--- src/rtl/smart_led_pkg.sv ---
// Shared frame geometry and FSM encoding for the smart-LED serial frame receiver.
package smart_led_pkg;

  localparam int FRAME_W = 32;
  localparam int DATA_W  = 30;
  localparam int USE_BIT = 30;
  localparam int PAR_BIT = 31;

  typedef enum logic [1:0] {
    IDLE  = 2'd0,
    SHIFT = 2'd1,
    CHECK = 2'd2
  } state_e;

endpackage

--- src/rtl/smart_led_sync_edge.sv ---
// Two-flop synchroniser for the incoming serial clock/data pair plus rising-edge detect.
module smart_led_sync_edge (
  input  logic clk,
  input  logic rst_n,
  input  logic clk_async_i,
  input  logic data_async_i,
  output logic d2_o,
  output logic c3_o,
  output logic rise_o
);

  logic c1_q, c2_q, c3_q;
  logic d1_q, d2_q;

  // Synchroniser chain; c3 is one stage behind c2 for edge detection.
  always_ff @(posedge clk) begin
    if (!rst_n) begin
      c1_q <= 1'b0;
      c2_q <= 1'b0;
      c3_q <= 1'b0;
      d1_q <= 1'b0;
      d2_q <= 1'b0;
    end else begin
      c1_q <= clk_async_i;
      c2_q <= c1_q;
      c3_q <= c2_q;
      d1_q <= data_async_i;
      d2_q <= d1_q;
    end
  end

  assign d2_o   = d2_q;
  assign c3_o   = c3_q;
  assign rise_o = c2_q & ~c3_q;

endmodule

--- src/rtl/smart_led_frame_receiver.sv ---
// Smart-LED daisy-chain stage: assembles 32-bit frames, claims the first unused one after an
// idle gap, and re-serialises every frame downstream with the claimed frame marked as used.
module smart_led_frame_receiver
  import smart_led_pkg::*;
#(
  parameter int DATA_W      = smart_led_pkg::DATA_W,
  parameter int TIMEOUT_CYC = 255,
  parameter int TO_W        = 8
) (
  input  logic              clk,
  input  logic              rst_n,
  input  logic              in_data_i,
  input  logic              in_clock_i,
  output logic [DATA_W-1:0] led_data_o,
  output logic              led_valid_o,
  output logic              parity_err_o,
  output logic              claimed_o,
  output logic              fwd_data_o,
  output logic              fwd_clock_o
);

  localparam int FRM_W = DATA_W + 2;
  localparam int BC_W  = $clog2(FRM_W);
  localparam logic [BC_W-1:0] FIRST_IDX = BC_W'(0);
  localparam logic [BC_W-1:0] USE_IDX   = BC_W'(DATA_W);
  localparam logic [BC_W-1:0] PAR_IDX   = BC_W'(DATA_W + 1);
  localparam logic [TO_W-1:0] TO_LAST   = TO_W'(TIMEOUT_CYC - 1);
  localparam logic [TO_W-1:0] TO_MAX    = TO_W'(TIMEOUT_CYC);

  logic d2_s, c3_s, rise_s;

  smart_led_sync_edge u_sync (
    .clk          (clk),
    .rst_n        (rst_n),
    .clk_async_i  (in_clock_i),
    .data_async_i (in_data_i),
    .d2_o         (d2_s),
    .c3_o         (c3_s),
    .rise_o       (rise_s)
  );

  state_e            state_q, state_d;
  logic [BC_W-1:0]   bit_cnt_q, bit_cnt_d;
  logic [FRM_W-1:0]  sr_q, sr_d;
  logic              par_q, par_d;
  logic              flip_q, flip_d;
  logic [TO_W-1:0]   idle_cnt_q, idle_cnt_d;
  logic              claimed_q, claimed_d;
  logic [DATA_W-1:0] led_data_q, led_data_d;
  logic              led_valid_q, led_valid_d;
  logic              parity_err_q, parity_err_d;
  logic              fwd_data_q, fwd_data_d;
  logic              fwd_clock_q, fwd_clock_d;

  // Effective pre-rise view: a timeout in the same cycle as a rise is applied first.
  logic              to_s;
  state_e            state_eff_s;
  logic              claimed_eff_s;
  logic              flip_eff_s;
  logic [BC_W-1:0]   bidx_s;
  logic              fwd_bit_s;

  // State register.
  always_ff @(posedge clk) begin
    if (!rst_n) begin
      state_q      <= IDLE;
      bit_cnt_q    <= '0;
      sr_q         <= '0;
      par_q        <= 1'b0;
      flip_q       <= 1'b0;
      idle_cnt_q   <= '0;
      claimed_q    <= 1'b0;
      led_data_q   <= '0;
      led_valid_q  <= 1'b0;
      parity_err_q <= 1'b0;
      fwd_data_q   <= 1'b0;
      fwd_clock_q  <= 1'b0;
    end else begin
      state_q      <= state_d;
      bit_cnt_q    <= bit_cnt_d;
      sr_q         <= sr_d;
      par_q        <= par_d;
      flip_q       <= flip_d;
      idle_cnt_q   <= idle_cnt_d;
      claimed_q    <= claimed_d;
      led_data_q   <= led_data_d;
      led_valid_q  <= led_valid_d;
      parity_err_q <= parity_err_d;
      fwd_data_q   <= fwd_data_d;
      fwd_clock_q  <= fwd_clock_d;
    end
  end

  // Next-state: idle timeout, frame check, then shift/forward on a serial clock rise.
  always_comb begin
    state_d      = state_q;
    bit_cnt_d    = bit_cnt_q;
    sr_d         = sr_q;
    par_d        = par_q;
    flip_d       = flip_q;
    idle_cnt_d   = idle_cnt_q;
    claimed_d    = claimed_q;
    led_data_d   = led_data_q;
    led_valid_d  = 1'b0;
    parity_err_d = 1'b0;
    fwd_data_d   = fwd_data_q;
    fwd_clock_d  = c3_s;
    fwd_bit_s    = d2_s;
    bidx_s       = FIRST_IDX;

    to_s          = (idle_cnt_q >= TO_LAST);
    state_eff_s   = to_s ? IDLE : state_q;
    claimed_eff_s = to_s ? 1'b0 : claimed_q;
    flip_eff_s    = to_s ? 1'b0 : flip_q;

    if (rise_s) begin
      idle_cnt_d = '0;
    end else if (idle_cnt_q != TO_MAX) begin
      idle_cnt_d = idle_cnt_q + TO_W'(1);
    end else begin
      idle_cnt_d = idle_cnt_q;
    end

    if (state_q == CHECK) begin
      state_d = IDLE;
      if (par_q) begin
        parity_err_d = 1'b1;
      end else if (!sr_q[DATA_W] && !claimed_q) begin
        led_data_d  = sr_q[DATA_W-1:0];
        led_valid_d = 1'b1;
        claimed_d   = 1'b1;
      end else begin
        led_valid_d = 1'b0;
      end
    end else begin
      led_valid_d = 1'b0;
    end

    if (to_s) begin
      bit_cnt_d = '0;
      par_d     = 1'b0;
      flip_d    = 1'b0;
      claimed_d = 1'b0;
      state_d   = IDLE;
    end else begin
      flip_d = flip_q;
    end

    if (rise_s) begin
      bidx_s    = (state_eff_s == SHIFT) ? bit_cnt_q : FIRST_IDX;
      sr_d      = {d2_s, sr_q[FRM_W-1:1]};
      par_d     = (bidx_s == FIRST_IDX) ? d2_s : (par_q ^ d2_s);
      bit_cnt_d = (bidx_s == PAR_IDX) ? FIRST_IDX : (bidx_s + BC_W'(1));
      state_d   = (bidx_s == PAR_IDX) ? CHECK : SHIFT;
      case (bidx_s)
        FIRST_IDX: begin
          flip_d = 1'b0;
        end
        USE_IDX: begin
          if (!claimed_eff_s && !d2_s) begin
            fwd_bit_s = 1'b1;
            flip_d    = 1'b1;
          end else begin
            fwd_bit_s = d2_s;
          end
        end
        PAR_IDX: begin
          fwd_bit_s = d2_s ^ flip_eff_s;
          flip_d    = 1'b0;
        end
        default: begin
          fwd_bit_s = d2_s;
        end
      endcase
      fwd_data_d = fwd_bit_s;
    end else begin
      fwd_data_d = fwd_data_q;
    end
  end

  assign led_data_o   = led_data_q;
  assign led_valid_o  = led_valid_q;
  assign parity_err_o = parity_err_q;
  assign claimed_o    = claimed_q;
  assign fwd_data_o   = fwd_data_q;
  assign fwd_clock_o  = fwd_clock_q;

endmodule

--- config.mk ---
export PLATFORM = asap7
export DESIGN_NAME = smart_led_frame_receiver
export DESIGN_NICKNAME = d
export VERILOG_FILES = /design/src/rtl/smart_led_pkg.sv /design/src/rtl/smart_led_sync_edge.sv /design/src/rtl/smart_led_frame_receiver.sv
export SDC_FILE = /design/constraint.sdc
export NUM_CORES = 1
export LEC_CHECK = 0
export ABC_AREA = 1
export BUFFER_PORTS_ARGS = -buffer_cell BUFx2_ASAP7_75t_R
export CELL_PAD_IN_SITES_DETAIL_PLACEMENT = 0
export CELL_PAD_IN_SITES_GLOBAL_PLACEMENT = 1
export CORE_ASPECT_RATIO = 0.9
export CORE_MARGIN = 1.5
export CORE_UTILIZATION = 43
export CORNER = TC
export CTS_BUF_LIST = BUFx8_ASAP7_75t_R
export CTS_CLUSTER_SIZE = 30
export DETAILED_ROUTE_END_ITERATION = 12
export HOLD_SLACK_MARGIN = 12.0
export PLACE_DENSITY = 0.73
export SKIP_LAST_GASP = 1
export SLEW_MARGIN = 5
export SYNTH_ARGS = -nofsm -noshare
export SYNTH_HDL_FRONTEND = slang
export SYNTH_SLANG_ARGS = --single-unit
export TNS_END_PERCENT = 20
--- constraint.sdc ---
# times in ps, capacitances in fF
create_clock -name clk -period 400 [get_ports clk]
set_clock_uncertainty 20 [all_clocks]
set_input_delay 20 -clock clk [delete_from_list [all_inputs] [get_ports clk]]
set_output_delay 20 -clock clk [all_outputs]
set_load 1 [all_outputs]
Word-level counts from Yosys, hierarchy flattened
Index checks and enable logic that the tools add are counted.
{"block": "op_classes", "shift": 0, "bitwise_logic": 7, "n_lt_le_gt_ge": 1, "n_reduce_logical": 15, "multipliers": 0, "mux": 21, "add_sub_neg": 2, "n_div": 0, "n_eq_ne": 5}
{"operator": "5-bit two-way mux", "n": 4}
{"operator": "5-bit equality test, second input constant", "n": 2}
{"operator": "1-bit two-way mux", "n": 10}
{"operator": "2-bit two-way mux", "n": 5}
{"operator": "8-bit by 1-bit adder with 8-bit output, second input constant", "n": 1}
{"operator": "8-bit >= comparator, second input constant", "n": 1}
{"operator": "8-bit != test, second input constant", "n": 1}
{"operator": "2-bit OR reduction", "n": 3}
{"operator": "5-bit by 1-bit adder with 5-bit output, second input constant", "n": 1}
{"operator": "5-bit logical NOT", "n": 1}
{"operator": "1-bit logical NOT", "n": 4}
{"operator": "1-bit NOT", "n": 4}
{"operator": "1-bit case mux with 2 select lines", "n": 2}
{"operator": "3-bit AND reduction", "n": 1}
{"operator": "3-bit nonzero test", "n": 1}
{"operator": "3-bit OR reduction", "n": 1}
{"operator": "2-bit by 1-bit equality test with 1-bit output, second input constant", "n": 1}
{"operator": "2-bit equality test, second input constant", "n": 1}
{"operator": "1-bit logical AND", "n": 2}
{"operator": "2-bit AND reduction", "n": 1}
{"operator": "2-bit nonzero test", "n": 1}
{"operator": "1-bit bitwise XOR", "n": 2}
{"operator": "1-bit bitwise AND", "n": 1}
{"block": "totals", "mem_bits_ro": 0, "register_bits": 89, "memories": 0, "ram_bits": 0, "latchBits": 0, "input_bits": 4}

Depth between registers and ports, before layout
Gate-level depths: netlist of the first run.
{"block": "depth", "word_depth": 8, "depth_mapped": 10, "mapped_depth_nobuf": 10}

Cells and area by module
Synthesis of the first run repeated with hierarchy kept, for this count alone.
{"block": "unflattened", "cells_unflattened": 392, "hier_area_um2": 53.188}
{"mod": "smart_led_frame_receiver", "area_per_inst_um2": 50.768, "seq_area_each_um2": 24.494, "cells_each": 378, "instances": 1}
{"mod": "smart_led_sync_edge", "area_per_inst_um2": 2.420, "seq_area_each_um2": 1.458, "cells_each": 14, "instances": 1}

Worst setup path before layout of the first run
No wires, ideal clock.
{"block": "synth_timing", "kind": "register to register", "startpoint": "register idle_cnt_q[4]", "endpoint": "register state_q[0]", "setup_time_ps": 17.2, "required_time_ps": 362.8, "path_slack_ps": 93.2, "period_less_slack_ps": 306.8, "path_stages_with_launch": 10, "arrival_time_ps": 269.6, "path_cell_list": "DFFHQNx1 -> NOR2x2 -> NAND2x2 -> OAI21x1 -> NOR2x2 -> NAND2x2 -> NOR2x2 -> NAND2x2 -> AO21x1 -> AND2x2"}
{"block": "synth_via", "elab_chain_len": 7, "elab_cells_between_ends": 9, "cone_classes": "1 x order compare; 2 x eq/ne; 5 x mux; 1 x reduce/logical"}
{"item": "start, declared", "line_no": "smart_led_frame_receiver.sv:47", "text": "logic [TO_W-1:0] idle_cnt_q, idle_cnt_d;"}
{"item": "start signal, assigned", "line_no": "smart_led_frame_receiver.sv:84", "text": "idle_cnt_q <= idle_cnt_d;"}
{"item": "8-bit >= comparator (*)", "line_no": "smart_led_frame_receiver.sv:111", "text": "to_s = (idle_cnt_q >= TO_LAST);"}
{"item": "2-bit two-way mux", "line_no": "smart_led_frame_receiver.sv:112", "text": "state_eff_s = to_s ? IDLE : state_q;"}
{"item": "2-bit by 1-bit equality test with 1-bit output", "line_no": "smart_led_frame_receiver.sv:150", "text": "bidx_s = (state_eff_s == SHIFT) ? bit_cnt_q : FIRST_IDX;"}
{"item": "5-bit two-way mux", "line_no": "smart_led_frame_receiver.sv:150"}
{"item": "5-bit equality test", "line_no": "smart_led_frame_receiver.sv:154", "text": "state_d = (bidx_s == PAR_IDX) ? CHECK : SHIFT;"}
{"item": "2-bit two-way mux", "line_no": "smart_led_frame_receiver.sv:154"}
{"item": "2-bit two-way mux", "line_no": "smart_led_frame_receiver.sv:149", "text": "if (rise_s) begin"}
{"item": "end signal, assigned", "line_no": "smart_led_frame_receiver.sv:79", "text": "state_q <= state_d;"}
{"item": "end, declared", "line_no": "smart_led_frame_receiver.sv:42", "text": "state_e state_q, state_d;"}
Every way passes the cells marked *; elsewhere a longest branch is shown, timed or not.
A chain may end at the register's enable or synchronous reset.

Final worst setup path of the first run
Same ends and word-level chain as after synthesis.

==> metrics.txt, run 1 <==
Mapped Nets=432; CTS tree=built; Avg Cell Area, Syn=0.1291 sq um; vias=3464; row cnt=39; Cell Pwr Density=7822 mW/mm^2; Residual DRC=0; Yosys cell types=21; CP required=422 ps; Starting Density=43.97%; Clock transition at path regs=16 ps; period utilization=80.17%; NetSw=0.1090 mW; Post-Synthesis Cell Area=55.26 sq um; Critical Path Start Type=flip-flop; total die area=205.6 sq um; vias in the first global route=3334; Switching Share=22.52%; Slew Limit Fails=0; nets@finish=473; first-pass GRT wire length=1.536 mm; RSZ-0062 raised after global routing=no; yosys warns=1; Core ar.=125.7 sq um; grt total ovfl=0; final setup margin=79.31 ps; drt wl/cell=1.637 um; ANT cells=0; Hold WC Path Type=in -> reg; CP arrival=342 ps; post-synthesis sequential area ratio=46.97%; area delta synth->final=11.98%; Worst Hold Depth=5; R2R depth=9; Final Critical Period=320.7 ps; io pins=39; chip width=14.95 um; critical path endpoint category=flip-flop; gr usage total=5.610%; Port-buffer cells=38; share of cells above drive strength 1=45.67%; drt total wl=902 um; most common cell after layout, fill and taps aside=OA21x2; Pre-antenna DRT Iters=2; maximum VDD drop=2327 uV; largest net degree at the start of global routing=68; Starting DRT DRC Count=86; Final setup viols=0; DRT antenna net count=0; power share of the sequential group=56.8%; Fin. Hold Viols=0; CTS H-tree depth=3; clock power share=36.4%; Fmax=3118 MHz; number of synthesized register bits=89; max-cap violation count=0; Clock Tree Buf Depth=2; Comb pwr share=6.7%; Via density=6.287; Pint=0.3750 mW; DP HPWL=595.9 um; Setup Fix Bufs, Post-CTS=0; hold_ws=15.96 ps; die height=13.75 um; worst slew pin tran=161.8 ps; Design Power=0.4840 mW; clock sink total=89; post-place setup slack=75.69 ps; CTS Root Cell=BUFx8; Final GP Congestion=0.5193; worst-skew pair later-pin latency=54 ps; status=completed; Final Util=49.24%; type of the worst setup path=reg -> reg; Cells after Synth=428; leakage=62.19 nW; commonest non-fill, non-tap cells in the layout=OA21x2, INVx1, DFFHQNx1, BUFx2, NOR2x1; Fin Setup TNS=0 ps; Critical Path Fanout Max=7; CTS buffer count=9; relative slew slack=49.44%
-- per-stage QoR --
step	instance area (sq um)	std cells
floorplan	55.26	428
global placement	59.40	530
detailed placement	59.40	530
CTS	61.88	551
global route	61.88	551
finish	61.88	551
-- synth_stat cells, drive strengths merged --
cell | number | share of area (%)
NOR2 | 24 | 4.4
OA211 | 3 | 0.63
INV | 89 | 7.0
XNOR2 | 1 | 0.29
AND2 | 12 | 1.9
NAND3 | 4 | 1.4
OR3 | 3 | 0.47
AOI21 | 15 | 3.2
AND3 | 6 | 0.95
OAI22 | 1 | 0.26
NOR3 | 4 | 1.2
DFFHQN | 89 | 47
NAND2 | 13 | 2.4
BUF | 22 | 2.9
OA21 | 124 | 23
AO21 | 14 | 2.2
OAI21 | 3 | 0.63
XOR2 | 1 | 0.29
-- final cells by class --
class | instances | area (sq um)
well taps | 78 | 2.274
clock buffers | 10 | 1.750
flip-flops and latches | 89 | 25.95
repair buffers | 52 | 3.907
inverters | 89 | 3.893
fillers | 656 | 63.79
clock inverters | 5 | 0.2916
multi-input cells | 228 | 23.81
-- sequential cells by signal, indices dropped and copies added (netlist names), 2 cells and up --
name        count
idle_cnt_q      8
bit_cnt_q       5
sr_q           32
state_q         2
led_data_o     30
-- power by group through the flow --
stage | registers (mW) | clock network, mW | logic [mW]
floorplan | 0.284 | 0 | 0.0285
global placement | 0.284 | 0 | 0.0315
detailed placement | 0.284 | 0 | 0.0317
CTS | 0.275 | 0.179 | 0.0328
global route | 0.275 | 0.187 | 0.0345
finish | 0.275 | 0.176 | 0.0325
-- kinds of logic (layout without fill, tap and decap cells) --
| kind of cell | Yosys count | count (layout) | synth area share (%) |
|---|---|---|---|
| buffers and inverters | 111 | 156 | 9.947 |
| flip-flops | 89 | 89 | 46.97 |
| AND/OR/NAND/NOR | 66 | 66 | 12.69 |
| AO/OA/AOI/OAI | 160 | 160 | 29.82 |
| XOR/XNOR | 2 | 2 | 0.5805 |
-- timing repair --
action | CTS | global route
resized for setup | 0 | 0
endpoints found under the hold margin | 2 | 0
endpoints found under the setup margin | 0 | 0
hold buffers | 6 | 0
-- final timing paths --
kind | from | endpoint | slack [ps]
worst max-delay path | idle_cnt_q[4]$_SDFFE_PP0P_ | state_q[0]$_SDFFE_PN0P_ | 79
worst min-delay path | in_data_i | u_sync.d1_q$_SDFF_PN0_ | 16
worst max register to register | idle_cnt_q[4]$_SDFFE_PP0P_ | state_q[0]$_SDFFE_PN0P_ | 79
worst min register to register | u_sync.d1_q$_SDFF_PN0_ | u_sync.d2_o$_SDFF_PN0_ | 27
-- worst max-delay path: stages, from the launching register on --
cell and delay (ps):
DFFHQNx1 69, NOR2x2 23, NAND2x2 15, OAI21x1 50, NOR2x2 29, NAND2x2 18
NOR2x2 21, NAND2x2 21, AO21x1 21, AND2x2 19
-- layer usage --
layer | up-vias | track usage (%) | wire (um)
M7 | - | 0 | 0
M6 | 0 | 0 | 0
M5 | 0 | 2.282 | 29
M4 | 30 | 2.084 | 50
M3 | 87 | 9.667 | 389
M2 | 1909 | 13.69 | 433
M1 | 1438 | - | -
Power figures use the tool's default switching activity.
==> inputs of run 2 (changes only) <==
--- a/config.mk
+++ b/config.mk
@@ -5,7 +5,7 @@
 export SDC_FILE = /design/constraint.sdc
 export NUM_CORES = 1
 export LEC_CHECK = 0
-export ABC_AREA = 1
+export ABC_AREA = 0
 export BUFFER_PORTS_ARGS = -buffer_cell BUFx2_ASAP7_75t_R
 export CELL_PAD_IN_SITES_DETAIL_PLACEMENT = 0
 export CELL_PAD_IN_SITES_GLOBAL_PLACEMENT = 1
==> constraint.sdc (replaced) <==
# times in ps, capacitances in fF
create_clock -name clk -period 330 [get_ports clk]
set_clock_uncertainty 20 [all_clocks]
set_input_delay 16.5 -clock clk [delete_from_list [all_inputs] [get_ports clk]]
set_output_delay 16.5 -clock clk [all_outputs]
set_load 1 [all_outputs]
==> run 2 against run 1 <==
Cell area shrank 3.2%. Clock power is 31% higher. Count of clock-buffer cells in the layout rose by 2. Total power increased by 25%. Cell count is 3.4% lower. Worst setup slack lost 27 ps. Critical path type unchanged. Largest power group unchanged.
==> metrics.txt, run 2 <==
Mapped Nets=413 (-4.4%); DRT M2 WL=372 um (-14%); maximum VDD drop=2864 uV (+23%); Via density=6.462 (+2.8%); relative slew slack=69.73% (+20 points); leakage=58.64 nW (-5.7%); Critical Path Start Type=flip-flop; clock sink total=89 (unchanged); worst slew pin tran=96.88 ps (-64.93 ps); Post-CTS Hold Fix Bufs=10 (+4); Critical Path Fanout Max=7 (unchanged); CP top delay family=simple AND/OR/NAND/NOR gates; CTS buffer count=9 (unchanged); grt total ovfl=0 (unchanged); most frequent cell after synthesis=DFFHQNx1; Residual DRC=0 (unchanged); CP arrival=308 ps (-34 ps); Hold WC Path Type=in -> reg; Slew Limit Fails=0 (unchanged); most common cell after layout, fill and taps aside=DFFHQNx1; Crit-path slowest cell=DFFHQNx1; post-CTS sizing=0 (unchanged); Clock Tree Buf Depth=2 (unchanged); total die area=198.7 sq um (-3.4%); simple-gate share of the synthesized area=15.44% (+2.7 points); vias in the first global route=3279 (-1.6%); first-pass GRT wire length=1.421 mm (-7.5%); critical path endpoint category=flip-flop; Setup Fix Bufs, Post-CTS=0 (unchanged); share of cells above drive strength 1=34.87% (-11 points); main combinational cell family by area after synthesis=compound AO/OA/AOI/OAI gates; Final setup viols=0 (unchanged); Starting Density=44.20% (+0.23 points); footprint of the multi-input gates=21.46 sq um (-9.9%); Port-buffer cells=38 (unchanged); type of the worst setup path=reg -> reg; largest net degree at the start of global routing=52 (-24%); max reg flops=32 (unchanged); Clock transition at path regs=17 ps (about the same); io pins=39 (unchanged); yosys warns=1 (unchanged); die height=13.52 um (-1.7%); period utilization=84.20% (+4.0 points); Fin. Hold Viols=0 (unchanged); number of synthesized register bits=89 (unchanged); M3 routed WL=402 um (+3.3%); share of the synthesized area in the top cell type=49.06% (+2.1 points); ANT cells=0 (unchanged); vias=3438 (-0.75%); Worst Hold Depth=5 (unchanged); M4 WL=46 um (-8.0%); status=completed; slowest stage delay, CP=66 ps (-3 ps); drt total wl=848 um (-6.0%); DRT antenna net count=0 (unchanged); Final Critical Period=277.9 ps (-42.83 ps); area delta synth->final=13.20%; Final Util=50.04% (+0.80 points); Post-Synthesis Cell Area=52.90 sq um (-4.3%); CTS Root Cell=BUFx8; DP HPWL=568.3 um (-4.6%); Fin Setup TNS=0 ps (unchanged); CTS H-tree depth=3 (unchanged); R2R depth=5 (-4); chip width=14.69 um (-1.7%); CP required=360 ps (-62 ps); commonest non-fill, non-tap cells in the layout=DFFHQNx1, INVx1, OA211x2, BUFx2, AO21x1; max-cap violation count=0 (unchanged); row cnt=38 (-2.6%); nets@finish=455 (-3.8%); most common flop cell mapped by yosys=DFFHQNx1; crit-path cells=OR4x2, OA211x2, AND5x1, AO21x1, OA21x2; share of synthesized flip-flops with an asynchronous set or reset=0% (unchanged); Biggest register=sr_q; Avg Cell Area, Syn=0.1293 sq um (+0.17%); CTS tree=built; Pre-antenna DRT Iters=4 (+2); top cells by count, synth=DFFHQNx1, INVx1, OA211x2, AO21x1, NAND2x1; gr usage total=5.502% (-0.11 points); Fmax=3599 MHz (+15%); # fillers=645 (-1.7%); Buf/Inv on CP=0 (unchanged); Yosys cell types=25 (+19%); post-synthesis sequential area ratio=49.06% (+2.1 points); Adder-Cell Fraction of Synth Area=0% (unchanged); Cells after Synth=409 (-4.4%); worst-skew pair later-pin latency=55 ps (about the same); drt wl/cell=1.594 um (-2.6%); Final GP Congestion=0.5026 (-3.2%); RSZ-0062 raised after global routing=no; largest cells by area after synthesis=DFFHQNx1, OA211x2, INVx1; Reg area=25.95 sq um (unchanged); XOR/XNOR Fraction of Synth Area=0.6340% (+0.053 points); Starting DRT DRC Count=77 (-10%); Yosys top cell by area=DFFHQNx1; Core ar.=119.7 sq um (-4.8%); compound-cell area share of the yosys netlist=24.50% (-5.3 points); path length in cells of the critical path=5 (-4); Cell Pwr Density=10100 mW/mm^2 (+29%)
## run 2: metrics by stage
step                hold slack, ps  setup WS, ps  cells  total power [mW]  instance area (sq um)
floorplan                    2.546         67.35    409            0.3796                  52.90
global placement             19.38         56.72    506            0.3830                  56.83
detailed placement           19.57         53.01    506            0.3833                  56.83
CTS                          18.72         52.62    532            0.6101                  59.88
global route                 22.12         46.17    532            0.6203                  59.88
finish                       20.00         52.13    532            0.6048                  59.88
## run 2: worst paths after layout
path,startpoint,to,slack (ps)
min reg2reg,u_sync.d1_q$_SDFF_PN0_,u_sync.d2_o$_SDFF_PN0_,29
max reg2reg,idle_cnt_q[6]$_SDFFE_PP0P_,fwd_data_o$_SDFFE_PN0P_,52
min,rst_n,state_q[1]$_SDFFE_PN0P_,20
max,idle_cnt_q[6]$_SDFFE_PP0P_,fwd_data_o$_SDFFE_PN0P_,52
## run 2: kinds of logic (layout without fill, tap and decap cells)
family / count (synthesis) / in the layout
compound gates: 121 / 121
buf+inv: 108 / 155
flops: 89 / 89
simple gates: 89 / 89
xor+xnor: 2 / 2
## run 2: tightest hold or removal path, stage by stage
cell	delay [ps]
BUFx2	15
BUFx2	19
BUFx2	18
INVx1	24
AOI21x1	14
## run 2: cell type report
cell class,instances,area share (%)
multi-input combinational,212,35.84
tap,76,3.701
inverter,82,5.990
clock buffer,12,3.506
sequential,89,43.34
timing repair buffer,57,7.256
clock inverter,4,0.3652
## run 2: routing by layer
layer  vias up  track usage [%]  part of all wire (%)
M7           -                0                     0
M3         128            10.51                    47
M4          31            2.334                   5.4
M6           0                0                     0
M1        1451                -                     -
M5           0            1.969                   3.2
M2        1828            12.19                    44
## run 2: where the power goes
group	switching, mW	internal (mW)	total, mW
Sequential	0.00613	0.330	0.336
Clock	0.105	0.126	0.231
Combinational	0.0188	0.0192	0.0380
Total	0.130	0.475	0.605
==> inputs of run 3 (changes only) <==
==> constraint.sdc (replaced) <==
# times in ps, capacitances in fF
create_clock -name clk -period 265 [get_ports clk]
set_clock_uncertainty 20 [all_clocks]
set_input_delay 13.25 -clock clk [delete_from_list [all_inputs] [get_ports clk]]
set_output_delay 13.25 -clock clk [all_outputs]
set_load 1 [all_outputs]
==> run 3 against run 2 <==
Critical path depth is the same. Fmax grew 8.0%. Sequential power grew 24%. Cell area grew 1.8%. First-iteration DRC count grew 13%. Critical path type unchanged. Utilization grew 0.90 points. Non-clock buffer count grew 16. Clock power grew 9.5%. Via count grew 1.1%. Register-to-register slack lost 44 ps. Highest routed layer unchanged.
==> metrics.txt, run 3 (synthesized netlist as in run 2, its figures left out) <==
max reg flops=32 (unchanged); power share of the sequential group=57.9% (+2.3 points); maximum VDD drop=3368 uV (+18%); nets@finish=471 (+3.5%); type of the worst setup path=reg -> reg; CTS Root Cell=BUFx8; Starting DRT DRC Count=87 (+13%); chip width=14.69 um (unchanged); most common cell after layout, fill and taps aside=DFFHQNx1; footprint of the multi-input gates=21.46 sq um (unchanged); largest net degree at the start of global routing=49 (-5.8%); DP HPWL=582.4 um (+2.5%); Clock transition at path regs=16 ps (about the same); first-pass GRT wire length=1.451 mm (+2.1%); area post-placement=58.17 sq um (+2.4%); Cell Pwr Density=11840 mW/mm^2 (+17%); Post-Place Cells=520 (+2.8%); Core ar.=119.7 sq um (unchanged); Critical Path Start Type=flip-flop; NetSw=0.1639 mW (+26%); Starting Density=44.20% (unchanged); area delta synth->final=15.24%; Fmax=3888 MHz (+8.0%); Pre-antenna DRT Iters=4 (unchanged); CP arrival=287 ps (-20 ps); Crit-path slowest cell=OR4x2; commonest non-fill, non-tap cells in the layout=DFFHQNx1, INVx1, OA211x2, BUFx2, AO21x1; Fin Setup TNS=0 ps (unchanged); Clock Tree Buf Depth=2 (unchanged); Switching Share=22.72% (+1.3 points); io pins=39 (unchanged); CTS tree=built; Port-buffer cells=38 (unchanged); Final Util=50.94% (+0.90 points); hold_ws=15.49 ps (-4.512 ps); vias in the first global route=3276 (-0.091%); max-cap violation count=0 (unchanged); post-CTS sizing=0 (unchanged); clock sink total=89 (unchanged); Final GP Congestion=0.4953 (-1.5%); DRT antenna net count=0 (unchanged); Residual DRC=0 (unchanged); Slew Limit Fails=0 (unchanged); slowest stage delay, CP=54 ps (-11 ps); Max Used Layer=M5; drt wl/cell=1.570 um (-1.5%); worst slew pin tran=109.1 ps (+12.21 ps); Reg area=25.95 sq um (unchanged); Comb pwr share=7.0% (+0.7 points); total die area=198.7 sq um (unchanged); M3 routed WL=395 um (-1.7%); CTS H-tree depth=3 (unchanged); gr usage total=5.576% (+0.073 points); Via density=6.366 (-1.5%); fin area=60.96 sq um (+1.8%); Finished Layout Cells=546 (+2.6%); status=completed; worst-skew pair later-pin latency=55 ps (about the same); RSZ-0062 raised after global routing=no; period utilization=97.05% (+13 points); # fillers=635 (-1.6%); clock power share=35.1% (-3.0 points); Biggest register=sr_q; share of cells above drive strength 1=37.02% (+2.2 points); crit-path cells=OR4x2, OA211x2, AND5x1, AO21x1, OA21x2; relative slew slack=65.91% (-3.8 points); drt total wl=857 um (+1.1%); DRT M2 WL=381 um (+2.4%); die height=13.52 um (unchanged); CTS buffer count=9 (unchanged); Final setup viols=0 (unchanged); Final Critical Period=257.2 ps (-20.70 ps); CP required=295 ps (-65 ps); Hold WC Path Type=in -> reg; row cnt=38 (unchanged); ANT cells=0 (unchanged); critical path endpoint category=flip-flop; M4 WL=54 um (+17%); grt total ovfl=0 (unchanged); Fin. Hold Viols=0 (unchanged); Critical Path Fanout Max=7 (unchanged); Pint=0.5575 mW (+17%); vias=3476 (+1.1%); leakage=61.45 nW (+4.8%)
run 3: changes by cell type in the layout (fill, tap and decap cells not counted), sizes merged:
cell,change
BUF,+13
INV,+1
run 3: final timing paths:
check	start	to	slack [ps]	cells after the start
worst max-delay path	idle_cnt_q[6]$_SDFFE_PP0P_	fwd_data_o$_SDFFE_PN0P_	8	5
worst max register to register	idle_cnt_q[6]$_SDFFE_PP0P_	fwd_data_o$_SDFFE_PN0P_	8	5
worst min-delay path	rst_n	idle_cnt_q[5]$_SDFFE_PP0P_	15	4
worst min register to register	u_sync.c1_q$_SDFF_PN0_	u_sync.c2_q$_SDFF_PN0_	30	1
run 3: repair_timing:
action	CTS	global route
endpoints found under the hold margin	9	0
hold buffers	10	0
setup buffers	1	1
pin swaps	1	0
setup endpoints to repair	1	2
run 3: power by group through the flow:
stage	logic (mW)	clock network [mW]	registers (mW)
after detailed placement	0.0479	0	0.431
after global routing	0.0535	0.269	0.418
final	0.0504	0.253	0.418
after global placement	0.0476	0	0.431
after floorplan	0.0413	0	0.431
after CTS	0.0506	0.257	0.418
run 3: cell type report:
| cell class | count | area share [%] |
|---|---|---|
| clock buffers | 9 | 2.583 |
| repair buffers | 73 | 9.615 |
| well taps | 76 | 3.635 |
| inverters | 82 | 5.884 |
| clock inverters | 5 | 0.5023 |
| multi-input cells | 212 | 35.21 |
| flip-flops and latches | 89 | 42.57 |
run 3: per-layer routing:
layer	global-route usage, %	vias to the layer above
M7	0	-
M6	0	0
M5	1.676	0
M4	2.434	33
M3	10.53	139
M2	12.71	1823
M1	-	1481
run 3: worst max-delay path: cells and delay by family, from the launching register on:
kind / cells / cell delay (ps)
and+or+nand+nor: 2 / 88
AOI/OAI and AO/OA: 3 / 90
DFF: 1 / 54
run 3: stage by stage:
step           setup WS [ps]  power (mW)
2_1_floorplan          2.346      0.4727
3_3_place_gp           6.184      0.4789
3_5_place_dp           3.993      0.4793
4_1_cts                3.782      0.7256
5_1_grt               0.5416      0.7402
6_report               7.829      0.7215
